$ cat src/rtl/add_sub_pipe_pkg.sv
// Shared types and constants for the pipelined adder/subtractor:
// operation encoding, saturation constants and small opcode decoders.
package add_sub_pkg;

    typedef enum logic [1:0] {
        OP_ADD  = 2'b00,
        OP_SUB  = 2'b01,
        OP_ADDS = 2'b10,
        OP_SUBS = 2'b11
    } op_e;

    // Upper bound on supported operand width for the saturation constants.
    localparam int MAX_W = 128;

    function automatic logic [MAX_W-1:0] sat_max(input int width);
        logic [MAX_W-1:0] v;
        v = '0;
        for (int i = 0; i < width - 1; i++) begin
            v[i] = 1'b1;
        end
        return v;
    endfunction

    function automatic logic [MAX_W-1:0] sat_min(input int width);
        logic [MAX_W-1:0] v;
        v = '0;
        v[width-1] = 1'b1;
        return v;
    endfunction

    function automatic logic is_sub(input op_e op);
        return (op == OP_SUB) || (op == OP_SUBS);
    endfunction

    function automatic logic is_sat(input op_e op);
        return (op == OP_ADDS) || (op == OP_SUBS);
    endfunction

endpackage

$ cat src/rtl/add_sub_pipe_if.sv
// Valid/ready operand and result channel of the pipelined adder/subtractor.
interface add_sub_pipe_if
    import add_sub_pkg::*;
#(
    parameter int WIDTH = 16
) ();

    logic             in_valid;
    logic             in_ready;
    logic [WIDTH-1:0] dataa;
    logic [WIDTH-1:0] datab;
    op_e              op;
    logic             out_valid;
    logic             out_ready;
    logic [WIDTH-1:0] sum;
    logic             carry;
    logic             ovf;
    logic             zero;

    modport master (
        output in_valid, dataa, datab, op, out_ready,
        input  in_ready, out_valid, sum, carry, ovf, zero
    );

    modport slave (
        input  in_valid, dataa, datab, op, out_ready,
        output in_ready, out_valid, sum, carry, ovf, zero
    );

endinterface

$ cat src/rtl/add_sub_pipe_seg.sv
// One SEG-bit slice of the carry chain plus its pipeline register. The value
// to register for the result/flags comes back from the parent so the last
// slice can latch the saturated result and final flags directly.
module add_sub_seg
    import add_sub_pkg::*;
#(
    parameter int WIDTH = 16,
    parameter int SEG   = 8,
    parameter int IDX   = 0
) (
    input  logic             clk,
    input  logic             rst,
    input  logic             adv_i,
    input  logic             valid_i,
    input  op_e              op_i,
    input  logic [WIDTH-1:0] a_i,
    input  logic [WIDTH-1:0] b_i,
    input  logic [WIDTH-1:0] res_i,
    input  logic             carry_i,
    output logic [WIDTH-1:0] resSum_o,
    output logic             carrySum_o,
    input  logic [WIDTH-1:0] res_d_i,
    input  logic [2:0]       flags_d_i,
    output logic             valid_o,
    output op_e              op_o,
    output logic [WIDTH-1:0] a_o,
    output logic [WIDTH-1:0] b_o,
    output logic [WIDTH-1:0] res_o,
    output logic [2:0]       flags_o
);

    logic [SEG:0]     slice;
    logic             valid_q;
    op_e              op_q;
    logic [WIDTH-1:0] a_q;
    logic [WIDTH-1:0] b_q;
    logic [WIDTH-1:0] res_q;
    logic [2:0]       flags_q;

    always_comb begin
        slice = {1'b0, a_i[IDX*SEG +: SEG]} + {1'b0, b_i[IDX*SEG +: SEG]}
              + {{SEG{1'b0}}, carry_i};
        resSum_o = res_i;
        resSum_o[IDX*SEG +: SEG] = slice[SEG-1:0];
        carrySum_o = slice[SEG];
    end

    // The whole pipeline freezes together when the output is stalled.
    always_ff @(posedge clk) begin
        if (rst) begin
            valid_q <= 1'b0;
            op_q    <= OP_ADD;
            a_q     <= '0;
            b_q     <= '0;
            res_q   <= '0;
            flags_q <= '0;
        end else if (adv_i) begin
            valid_q <= valid_i;
            op_q    <= op_i;
            a_q     <= a_i;
            b_q     <= b_i;
            res_q   <= res_d_i;
            flags_q <= flags_d_i;
        end
    end

    assign valid_o = valid_q;
    assign op_o    = op_q;
    assign a_o     = a_q;
    assign b_o     = b_q;
    assign res_o   = res_q;
    assign flags_o = flags_q;

endmodule

$ cat src/rtl/add_sub_pipe.sv
// Pipelined WIDTH-bit adder/subtractor with optional signed saturation.
// The carry chain is cut into STAGES registered slices under one global stall.
module add_sub_pipe
    import add_sub_pkg::*;
#(
    parameter int WIDTH  = 16,
    parameter int STAGES = 2
) (
    input logic          clk,
    input logic          rst,
    add_sub_pipe_if.slave bus
);

    localparam int SEG  = WIDTH / STAGES;
    localparam int LAST = STAGES - 1;
    localparam logic [MAX_W-1:0] SAT_MAX_W = sat_max(WIDTH);
    localparam logic [MAX_W-1:0] SAT_MIN_W = sat_min(WIDTH);
    localparam logic [WIDTH-1:0] SAT_MAX   = SAT_MAX_W[WIDTH-1:0];
    localparam logic [WIDTH-1:0] SAT_MIN   = SAT_MIN_W[WIDTH-1:0];

    // Index k holds the inputs of stage k; index STAGES is the output register.
    logic             stgValid [STAGES+1];
    op_e              stgOp    [STAGES+1];
    logic [WIDTH-1:0] stgA     [STAGES+1];
    logic [WIDTH-1:0] stgB     [STAGES+1];
    logic [WIDTH-1:0] stgRes   [STAGES+1];
    logic [2:0]       stgFlags [STAGES+1];

    logic [WIDTH-1:0] resSum   [STAGES];
    logic             carrySum [STAGES];
    logic [WIDTH-1:0] resD     [STAGES];
    logic [2:0]       flagsD   [STAGES];

    logic             adv;
    logic             aMsb;
    logic             bMsb;
    logic             rMsb;
    logic             lastOvf;
    logic             lastCarry;
    logic             lastZero;
    logic [WIDTH-1:0] lastRes;

    assign adv = ~stgValid[STAGES] | bus.out_ready;

    // Subtraction is A + ~B + 1, so the op's low bit is both invert and carry-in.
    assign stgValid[0] = bus.in_valid;
    assign stgOp[0]    = bus.op;
    assign stgA[0]     = bus.dataa;
    assign stgB[0]     = is_sub(bus.op) ? ~bus.datab : bus.datab;
    assign stgRes[0]   = '0;
    assign stgFlags[0] = {is_sub(bus.op), 2'b00};

    always_comb begin
        aMsb      = stgA[LAST][WIDTH-1];
        bMsb      = stgB[LAST][WIDTH-1];
        rMsb      = resSum[LAST][WIDTH-1];
        lastOvf   = (aMsb == bMsb) && (rMsb != aMsb);
        lastCarry = is_sub(stgOp[LAST]) ? ~carrySum[LAST] : carrySum[LAST];
        lastRes   = resSum[LAST];
        if (is_sat(stgOp[LAST]) && lastOvf) begin
            lastRes = aMsb ? SAT_MIN : SAT_MAX;
        end
        lastZero  = (lastRes == '0);
    end

    for (genvar k = 0; k < STAGES; k++) begin : g_stage
        if (k == LAST) begin : g_last
            assign resD[k]   = lastRes;
            assign flagsD[k] = {lastCarry, lastOvf, lastZero};
        end else begin : g_mid
            assign resD[k]   = resSum[k];
            assign flagsD[k] = {carrySum[k], 2'b00};
        end

        add_sub_seg #(
            .WIDTH (WIDTH),
            .SEG   (SEG),
            .IDX   (k)
        ) u_seg (
            .clk        (clk),
            .rst        (rst),
            .adv_i      (adv),
            .valid_i    (stgValid[k]),
            .op_i       (stgOp[k]),
            .a_i        (stgA[k]),
            .b_i        (stgB[k]),
            .res_i      (stgRes[k]),
            .carry_i    (stgFlags[k][2]),
            .resSum_o   (resSum[k]),
            .carrySum_o (carrySum[k]),
            .res_d_i    (resD[k]),
            .flags_d_i  (flagsD[k]),
            .valid_o    (stgValid[k+1]),
            .op_o       (stgOp[k+1]),
            .a_o        (stgA[k+1]),
            .b_o        (stgB[k+1]),
            .res_o      (stgRes[k+1]),
            .flags_o    (stgFlags[k+1])
        );
    end

    assign bus.in_ready  = adv;
    assign bus.out_valid = stgValid[STAGES];
    assign bus.sum       = stgRes[STAGES];
    assign bus.carry     = stgFlags[STAGES][2];
    assign bus.ovf       = stgFlags[STAGES][1];
    assign bus.zero      = stgFlags[STAGES][0];

endmodule

$ cat src/flat_wrapper.sv
// flat-port wrapper written by rule: the top's interface ports become plain ports
module add_sub_pipe_flat import add_sub_pkg::*;
#(
    parameter int WIDTH  = 16,
    parameter int STAGES = 2
)
  (clk, rst, bus_in_valid, bus_dataa, bus_datab, bus_op, bus_out_ready, bus_in_ready, bus_out_valid, bus_sum, bus_carry, bus_ovf, bus_zero);
  add_sub_pipe_if #(.WIDTH(WIDTH)) bus_i ();
  input logic clk;
  input logic rst;
  input wire logic [$bits(bus_i.in_valid)-1:0] bus_in_valid;
  input wire logic [$bits(bus_i.dataa)-1:0] bus_dataa;
  input wire logic [$bits(bus_i.datab)-1:0] bus_datab;
  input wire logic [$bits(bus_i.op)-1:0] bus_op;
  input wire logic [$bits(bus_i.out_ready)-1:0] bus_out_ready;
  output wire logic [$bits(bus_i.in_ready)-1:0] bus_in_ready;
  output wire logic [$bits(bus_i.out_valid)-1:0] bus_out_valid;
  output wire logic [$bits(bus_i.sum)-1:0] bus_sum;
  output wire logic [$bits(bus_i.carry)-1:0] bus_carry;
  output wire logic [$bits(bus_i.ovf)-1:0] bus_ovf;
  output wire logic [$bits(bus_i.zero)-1:0] bus_zero;
  assign bus_i.in_valid = bus_in_valid;
  assign bus_i.dataa = bus_dataa;
  assign bus_i.datab = bus_datab;
  assign bus_i.op = bus_op;
  assign bus_i.out_ready = bus_out_ready;
  assign bus_in_ready = bus_i.in_ready;
  assign bus_out_valid = bus_i.out_valid;
  assign bus_sum = bus_i.sum;
  assign bus_carry = bus_i.carry;
  assign bus_ovf = bus_i.ovf;
  assign bus_zero = bus_i.zero;
  add_sub_pipe #(.WIDTH(WIDTH), .STAGES(STAGES)) u_core (.clk(clk), .rst(rst), .bus(bus_i));
endmodule
$ cat config.mk
export PLATFORM = ihp-sg13g2
export DESIGN_NAME = add_sub_pipe_flat
export DESIGN_NICKNAME = d
export VERILOG_FILES = /design/src/rtl/add_sub_pipe_pkg.sv /design/src/rtl/add_sub_pipe_if.sv /design/src/rtl/add_sub_pipe_seg.sv /design/src/rtl/add_sub_pipe.sv /design/src/flat_wrapper.sv
export SDC_FILE = /design/constraint.sdc
export NUM_CORES = 1
export LEC_CHECK = 0
export BUFFER_PORTS_ARGS = -buffer_cell sg13g2_buf_2
export CAP_MARGIN = 20
export CORE_UTILIZATION = 58
export DETAILED_ROUTE_END_ITERATION = 10
export GPL_ROUTABILITY_DRIVEN = 1
export GPL_TIMING_DRIVEN = 0
export PLACE_DENSITY = 0.85
export SLEW_MARGIN = 0
export SYNTH_ARGS = -nofsm -noshare
export SYNTH_HDL_FRONTEND = slang
export SYNTH_SLANG_ARGS = --single-unit
$ cat constraint.sdc
create_clock -name clk -period 1.8 [get_ports clk]
set_input_delay 0.18 -clock clk [delete_from_list [all_inputs] [get_ports clk]]
set_output_delay 0.18 -clock clk [all_outputs]
set_load 0.01 [all_outputs]
* After elaboration in Yosys (flattened, before gate mapping)
Index checks and enable logic that the tools add are counted.
** Storage, ports and cells
- Flip-flop bits (word level) :: 64
- Input bits :: 38
- Output and inout bits :: 21
- Logic and storage cells :: 34
** Cells by class
- Add/subtract/negate cells :: 4
- Equality and inequality tests :: 7
- Mux-type cells :: 4
- Bitwise gates (word level) :: 4
- Reductions and logical operators :: 6
** Operators by type and width (number)
- 2-to-1 mux 16 bit :: 3
- adder 8 x 8 -> 9 bit :: 2
- adder 9 x 1 -> 9 bit :: 2
- zero test 16 bit :: 1
- NOT 16 bit :: 1
- equality test 2 bit, second input constant :: 3
- equality test 2 x 1 -> 1 bit, second input constant :: 2
- logical OR 1 bit :: 3
- logical AND 1 bit :: 2
- NOT 1 bit :: 2
- equality test 1 bit :: 1
- 2-to-1 mux 1 bit :: 1
- inequality test 1 bit :: 1
- bitwise OR 1 bit :: 1

* Longest topological paths before layout
- Depth in word-level cells :: 7
- Mapped depth :: 12
- Gate-level depth less buffers :: 9

* Cells and area by module
Synthesis repeated with hierarchy kept, for this count alone.
** Second synthesis, totals
- Cell total of the unflattened synthesis :: 661
- Area, all modules :: 10405.4 µm²
** By module, submodules not included
- add_sub_seg (u_core.g_stage[0].u_seg) :: times used 1, cells an instance 311, area an instance 4920.6 µm², sequential area each 2645.4 µm²
- add_sub_seg (u_core.g_stage[1].u_seg) :: times used 1, cells an instance 295, area an instance 4779.1 µm², sequential area each 2645.4 µm²
- add_sub_pipe :: times used 1, cells an instance 55, area an instance 705.8 µm², sequential area each 0.0 µm²

* Least setup slack after synthesis
No wires, ideal clock.
- Path type :: input port to flip-flop
- From :: input port bus_datab[0]
- To :: register u_core.g_stage[0].u_seg.res_q[6]
- Setup time :: 0.126 ns
- Arrival :: 1.361 ns
- Data required time :: 1.674 ns
- Slack :: 0.312 ns
- Stages :: 12
- Path buffers :: 3
- Cells stage by stage :: buf_8 > and2_1 > or4_1 > nand3_1 > a221oi_1 > buf_2 > a21o_1 > and2_1 > buf_2 > a21oi_1 > mux2_1 > a21oi_1
** On the way
- Cells in the longest elaborated chain, start to end :: 4
** RTL lines
- from (decl) :: line flat_wrapper.sv:13 : input wire logic [$bits(bus_i.datab)-1:0] bus_datab;
- NOT 16 bit :: line add_sub_pipe.sv:49 : assign stgB[0] = is_sub(bus.op) ? ~bus.datab : bus.datab;
- 2-to-1 mux 16 bit (*) :: line add_sub_pipe.sv:49
- adder 8 x 8 -> 9 bit (*) :: line add_sub_pipe_seg.sv:41 : slice = {1'b0, a_i[IDX*SEG +: SEG]} + {1'b0, b_i[IDX*SEG +: SEG]}
- adder 9 x 1 -> 9 bit (*) :: line add_sub_pipe_seg.sv:42 : + {{SEG{1'b0}}, carry_i};
- to (signal assigned) :: line add_sub_pipe_seg.sv:62 : res_q <= res_d_i;
- to (decl) :: line add_sub_pipe_seg.sv:37 : logic [WIDTH-1:0] res_q;
Every way passes the cells marked *; elsewhere a longest branch is shown, timed or not.
A chain may end at the register's enable or synchronous reset.

* Worst setup path in the final report
- From :: register u_core.g_stage[0].u_seg.b_q[11]
- To :: register u_core.g_stage[1].u_seg.flags_q[0]
** On the way
- Cells in the longest elaborated chain, start to end :: 7
** RTL lines
- from (decl) :: line add_sub_pipe_seg.sv:36 : logic [WIDTH-1:0] b_q;
- from (signal assigned) :: line add_sub_pipe_seg.sv:61 : b_q <= b_i;
- adder 8 x 8 -> 9 bit (*) :: line add_sub_pipe_seg.sv:41
- adder 9 x 1 -> 9 bit (*) :: line add_sub_pipe_seg.sv:42
- inequality test 1 bit :: line add_sub_pipe.sv:57 : lastOvf = (aMsb == bMsb) && (rMsb != aMsb);
- logical AND 1 bit :: line add_sub_pipe.sv:57
- logical AND 1 bit :: line add_sub_pipe.sv:60 : if (is_sat(stgOp[LAST]) && lastOvf) begin
- 2-to-1 mux 16 bit (*) :: line add_sub_pipe.sv:60
- zero test 16 bit (*) :: line add_sub_pipe.sv:63 : lastZero = (lastRes == '0);
- to (signal assigned) :: line add_sub_pipe_seg.sv:63 : flags_q <= flags_d_i;
- to (decl) :: line add_sub_pipe_seg.sv:38 : logic [2:0] flags_q;
Marked as above.

==> impl.org <==
** Worst setup path
- STA classifies the critical path startpoint as a flop.
- Critical-path cell with the highest stage delay :: dfrbpq_1
- The worst register-to-register path ends at u_core.g_stage[1].u_seg.flags_o[0]$_SDFFE_PP0P_.
- Critical Path Source :: u_core.g_stage[0].u_seg.b_o[11]$_SDFFE_PP0P_
- Critical path, cell by cell :: a22oi_1, nand3b_1, a21oi_2, nor3_1, nor3_2, and2_2, nand3_1, buf_4, a21o_1, o21ai_1
- Crit path kind :: reg2reg
- Data arrival time of the worst path :: 1760 ps
- Counting buffers and inverters, the worst setup path is 10 cells deep.
- Req. time, crit path :: 1890 ps
- Across all register-to-register paths, the minimum setup slack is 140 ps.
- The kind of cell with the highest combined delay along the critical path is simple AND/OR/NAND/NOR gates.
- Last element of the critical path :: u_core.g_stage[1].u_seg.flags_o[0]$_SDFFE_PP0P_
- Together, buffers and inverters on the worst path number 1.
- Depth of the most critical reg-to-reg path :: 10
- The worst setup path is captured at a flop.
- For this run, the slowest stage of the critical path takes roughly 230 ps.
- Maximum net fanout on the critical path :: 6
- In this run the critical register-to-register path is launched from u_core.g_stage[0].u_seg.b_o[11]$_SDFFE_PP0P_.

** Synth
- For this run, the number of Yosys warnings is 1.
- Of the total synthesized cell area, the portion taken by XOR and XNOR cells is 9.87%.
- After synthesis, the share of cell area in mux cells is 0.308%.
- Area leader, netlist :: dfrbpq_1
- Area share of the largest cell type after synthesis :: 40.0%
- A synthesized cell averages 13.9 um^2.
- Summing the areas of all and, or, nand and nor instances in the mapped netlist gives 29.0% of the synthesized area.
- Post-Synthesis Cells :: 422
- Compound-Gate Fraction of Synth Area :: 14.6%
- After synthesis, the largest family of logic cells by area is simple AND/OR/NAND/NOR gates.
- Sequential area share after synthesis :: between 30% and 40%
- The synthesized design contains 48 register bits.
- Post-synthesis cell area :: 5880 um^2
- After synthesis, the cell types taking the most area are dfrbpq_1 (40%), nand2_1 (6.8%), nor2_1 (6.8%).
- Synthesis instantiated 32 different standard cells from the library.

** Min path
- The worst hold path belongs to the class in2reg.

** Global route
- Metal2 track utilization from global routing :: 26.2%
- Most used routing layer :: Metal2
- Maximum number of pins on one net before global-route repair :: 9
- Global Route Metal3 Usage :: 12.9%
- The first global-routing pass estimated 19.4 mm of wire.
- Global routing used about a tenth of the available tracks.
- Number of antenna violations at the first check in global routing :: 0
- The number of global-route vias before repair was 3153.
- Global routing usage on Metal4 :: 0.307%
- Global route overflow :: 0

** Final layout
- Relative to the synthesized area, the layout overhead comes to 19.7%.
- Sequential Area :: 2350 um^2
- Proportion of layout cells with a drive suffix above 1 :: 14.0%
- Fillers :: 498
- Antenna cells :: 0
- The multi-input combinational cells in the finished layout cover a total of 3180 um^2.
- Commonest non-fill, non-tap cell in the layout :: buf_2
- Leaving out fill and tap cells, the most frequent cells in the layout are buf_2 (59), nand2_1 (55), nor2_1 (55).
- Number of nets in the layout :: between 500 and 600

** STA
- Timing would allow up to 0.601 GHz.
- Max-fanout violation count :: 0
- RSZ-0062 raised after global routing :: false
- The count of pins over their slew limit is 0.
- Final setup violation count :: 0
- The worst pin sits at a relative slew slack of about nine tenths.
- The worst path needs 1660 ps of the cycle, external delays included.
- Post-route setup TNS :: 0 ps
- Number of hold violations in the final report :: 0
- On the final layout, the worst clock skew is 5.49 ps.
- The final critical path takes up 92.4% of the cycle.
- For the pin with the worst max-slew slack, the measured transition is 266 ps.
- Setup slack of the critical path after layout :: 137 ps

** Detailed routing
- Once detail routing completed, the nets flagged for antenna violations numbered 0.
- The first routing iteration left around 230 violations.
- Via/cell ratio :: between 5 and 6
- After detailed routing, the average wire length per cell comes to 22.0 um.
- Total length of routed wires :: 12.3 mm
- For this run, the detailed router's first-pass iteration total came to 4.
- For this run, design rule violations remaining after detail routing come to 0.
- Summing over every cut layer, the via total after detailed routing is 3181.

** Clock network
- Number of H-tree levels :: 3
- CTS placed an instance of buf_4 at the clock tree root.
- The clock passes through at most 2 buffers.
- CTS sink cnt :: 48
- Skew-Pair Late Insertion Delay :: 220 ps
- Quantity of hold-fixing buffers added after cts :: 0
- Clock tree from TritonCTS :: done
- Total CTS buffers :: 9
- Clock slew at reported path FFs :: 50 ps

** Power and ir drop
- Across the VDD grid, the largest voltage drop is 3.96 mV.
- Static Leakage :: 209 nW
- Power spread over the standard cell area amounts to 353 nW/um^2.

** Floorplanning
- Die Width :: 136 um
- Standard-cell rows :: 26
- The region available for standard cell placement spans 9860 um^2.
- The die covers approximately 18000 um^2.
- Vertical die dimension :: roughly 140 um
- Starting utilization of the core area :: roughly three fifths
- During I/O placement, the number of pins put on the boundary was 59.
- Tap Cells :: 0

** Place
- Routability cong. :: 0.490
- Placement-stage worst setup slack :: -190 ps
- The count of buffers added on input and output ports is 51.
- Detailed-placement wirelength estimate :: roughly 10 mm

** Status
- The run finished with clean final reports.

** Flow run
- The tool flagged a number of max-cap violations equal to 0.
-- cells by family (layout without fill, tap and decap cells) --
kind of cell | count (synthesis) | after routing
buf+inv | 44 | 133
mux | 1 | 1
xor+xnor | 40 | 40
compound gates | 86 | 86
other cells | 1 | 48
simple gates | 202 | 202
flops | 48 | 48
-- power by group --
part,internal [mW],switching (mW)
combinational,0.214,0.257
sequential,1.57,0.0497
clock,0.184,0.212
-- routing by layer --
layer,vias up,wire length [um]
Metal3,108,4810
Metal1,1683,-
Metal4,0,838
Metal5,-,0
Metal2,1390,6620
-- layout make-up --
| cell class | instances | share of cell area, % |
|---|---|---|
| multi-input combinational | 329 | 45.1 |
| tie | 48 | 4.95 |
| buffer | 30 | 3.99 |
| clock buffer | 9 | 1.86 |
| inverter | 14 | 1.08 |
| timing repair buffer | 80 | 9.64 |
| sequential | 48 | 33.4 |
-- synthesized netlist by cell type --
| library cell | n |
|---|---|
| a21o_1 | 8 |
| a21oi_1 | 37 |
| a21oi_2 | 2 |
| a221oi_1 | 6 |
| a22oi_1 | 5 |
| and2_1 | 9 |
| and2_2 | 1 |
| and3_1 | 4 |
| and4_1 | 1 |
| buf_1 | 20 |
| buf_2 | 5 |
| buf_4 | 3 |
| buf_8 | 2 |
| dfrbpq_1 | 48 |
| inv_1 | 14 |
| mux2_1 | 1 |
| nand2_1 | 55 |
| nand2b_1 | 8 |
| nand3_1 | 8 |
| nand3b_1 | 6 |
| nand4_1 | 3 |
| nor2_1 | 55 |
| nor2b_1 | 13 |
| nor3_1 | 25 |
| nor3_2 | 1 |
| nor4_1 | 4 |
| o21ai_1 | 28 |
| or2_1 | 7 |
| or4_1 | 2 |
| tiehi | 1 |
| xnor2_1 | 21 |
| xor2_1 | 19 |
-- worst min-delay path by stage --
stage | slack [ps] | endpoint | startpoint | cells past startpoint
5_1_grt | 110 | u_core.g_stage[0].u_seg.a_o[15]$_SDFFE_PP0P_ | bus_dataa[15] | 3
6_report | 130 | u_core.g_stage[0].u_seg.a_o[15]$_SDFFE_PP0P_ | bus_dataa[15] | 3
4_1_cts | 120 | u_core.g_stage[0].u_seg.a_o[15]$_SDFFE_PP0P_ | bus_dataa[15] | 3
3_3_place_gp | 280 | u_core.g_stage[1].u_seg.flags_o[0]$_SDFFE_PP0P_ | u_core.g_stage[1].u_seg.flags_o[0]$_SDFFE_PP0P_ | 2
3_5_place_dp | 290 | u_core.g_stage[1].u_seg.flags_o[0]$_SDFFE_PP0P_ | u_core.g_stage[1].u_seg.flags_o[0]$_SDFFE_PP0P_ | 2
2_1_floorplan | 270 | u_core.g_stage[1].u_seg.valid_o$_SDFFE_PP0P_ | u_core.g_stage[0].u_seg.valid_o$_SDFFE_PP0P_ | 2
-- sequential cells by signal, indices dropped and copies added, names as in the netlist --
register,cells
u_core.g_stage.u_seg.op_o,2
u_core.g_stage.u_seg.res_o,24
u_core.g_stage.u_seg.a_o,8
u_core.g_stage.u_seg.b_o,8
u_core.g_stage.u_seg.valid_o,2
u_core.g_stage.u_seg.flags_o,4
-- stage by stage --
| stage | area [um^2] | hold WS (ps) | util, % | power [mW] | cells |
|---|---|---|---|---|---|
| after floorplan | 6230 | 270 | - | 1.94 | 469 |
| after CTS | 6990 | 115 | 70.9 | 2.49 | 553 |
| final | 7040 | 132 | 71.4 | 2.48 | 558 |
| after global placement | 6690 | 276 | 67.8 | 2.06 | 520 |
| after global routing | 7040 | 106 | 71.4 | 2.60 | 558 |
| after detailed placement | 6860 | 292 | 69.6 | 2.10 | 544 |
-- worst register-to-register path, delay by kind of cell (launching register included) --
family                 cells  stage delay, ps
AND/OR/NAND/NOR            5             660
AO/OA/AOI/OAI              4             530
buffers and inverters      1             110
flip-flops                 1             230
-- repair_timing --
| item | 4_1_cts | 5_1_grt |
|---|---|---|
| hold endpoints to repair | 0 | 0 |
| setup endpoints to repair | 0 | 15 |
| resized for setup | 0 | 4 |
| setup buffers | 0 | 5 |
Power figures use the tool's default switching activity.
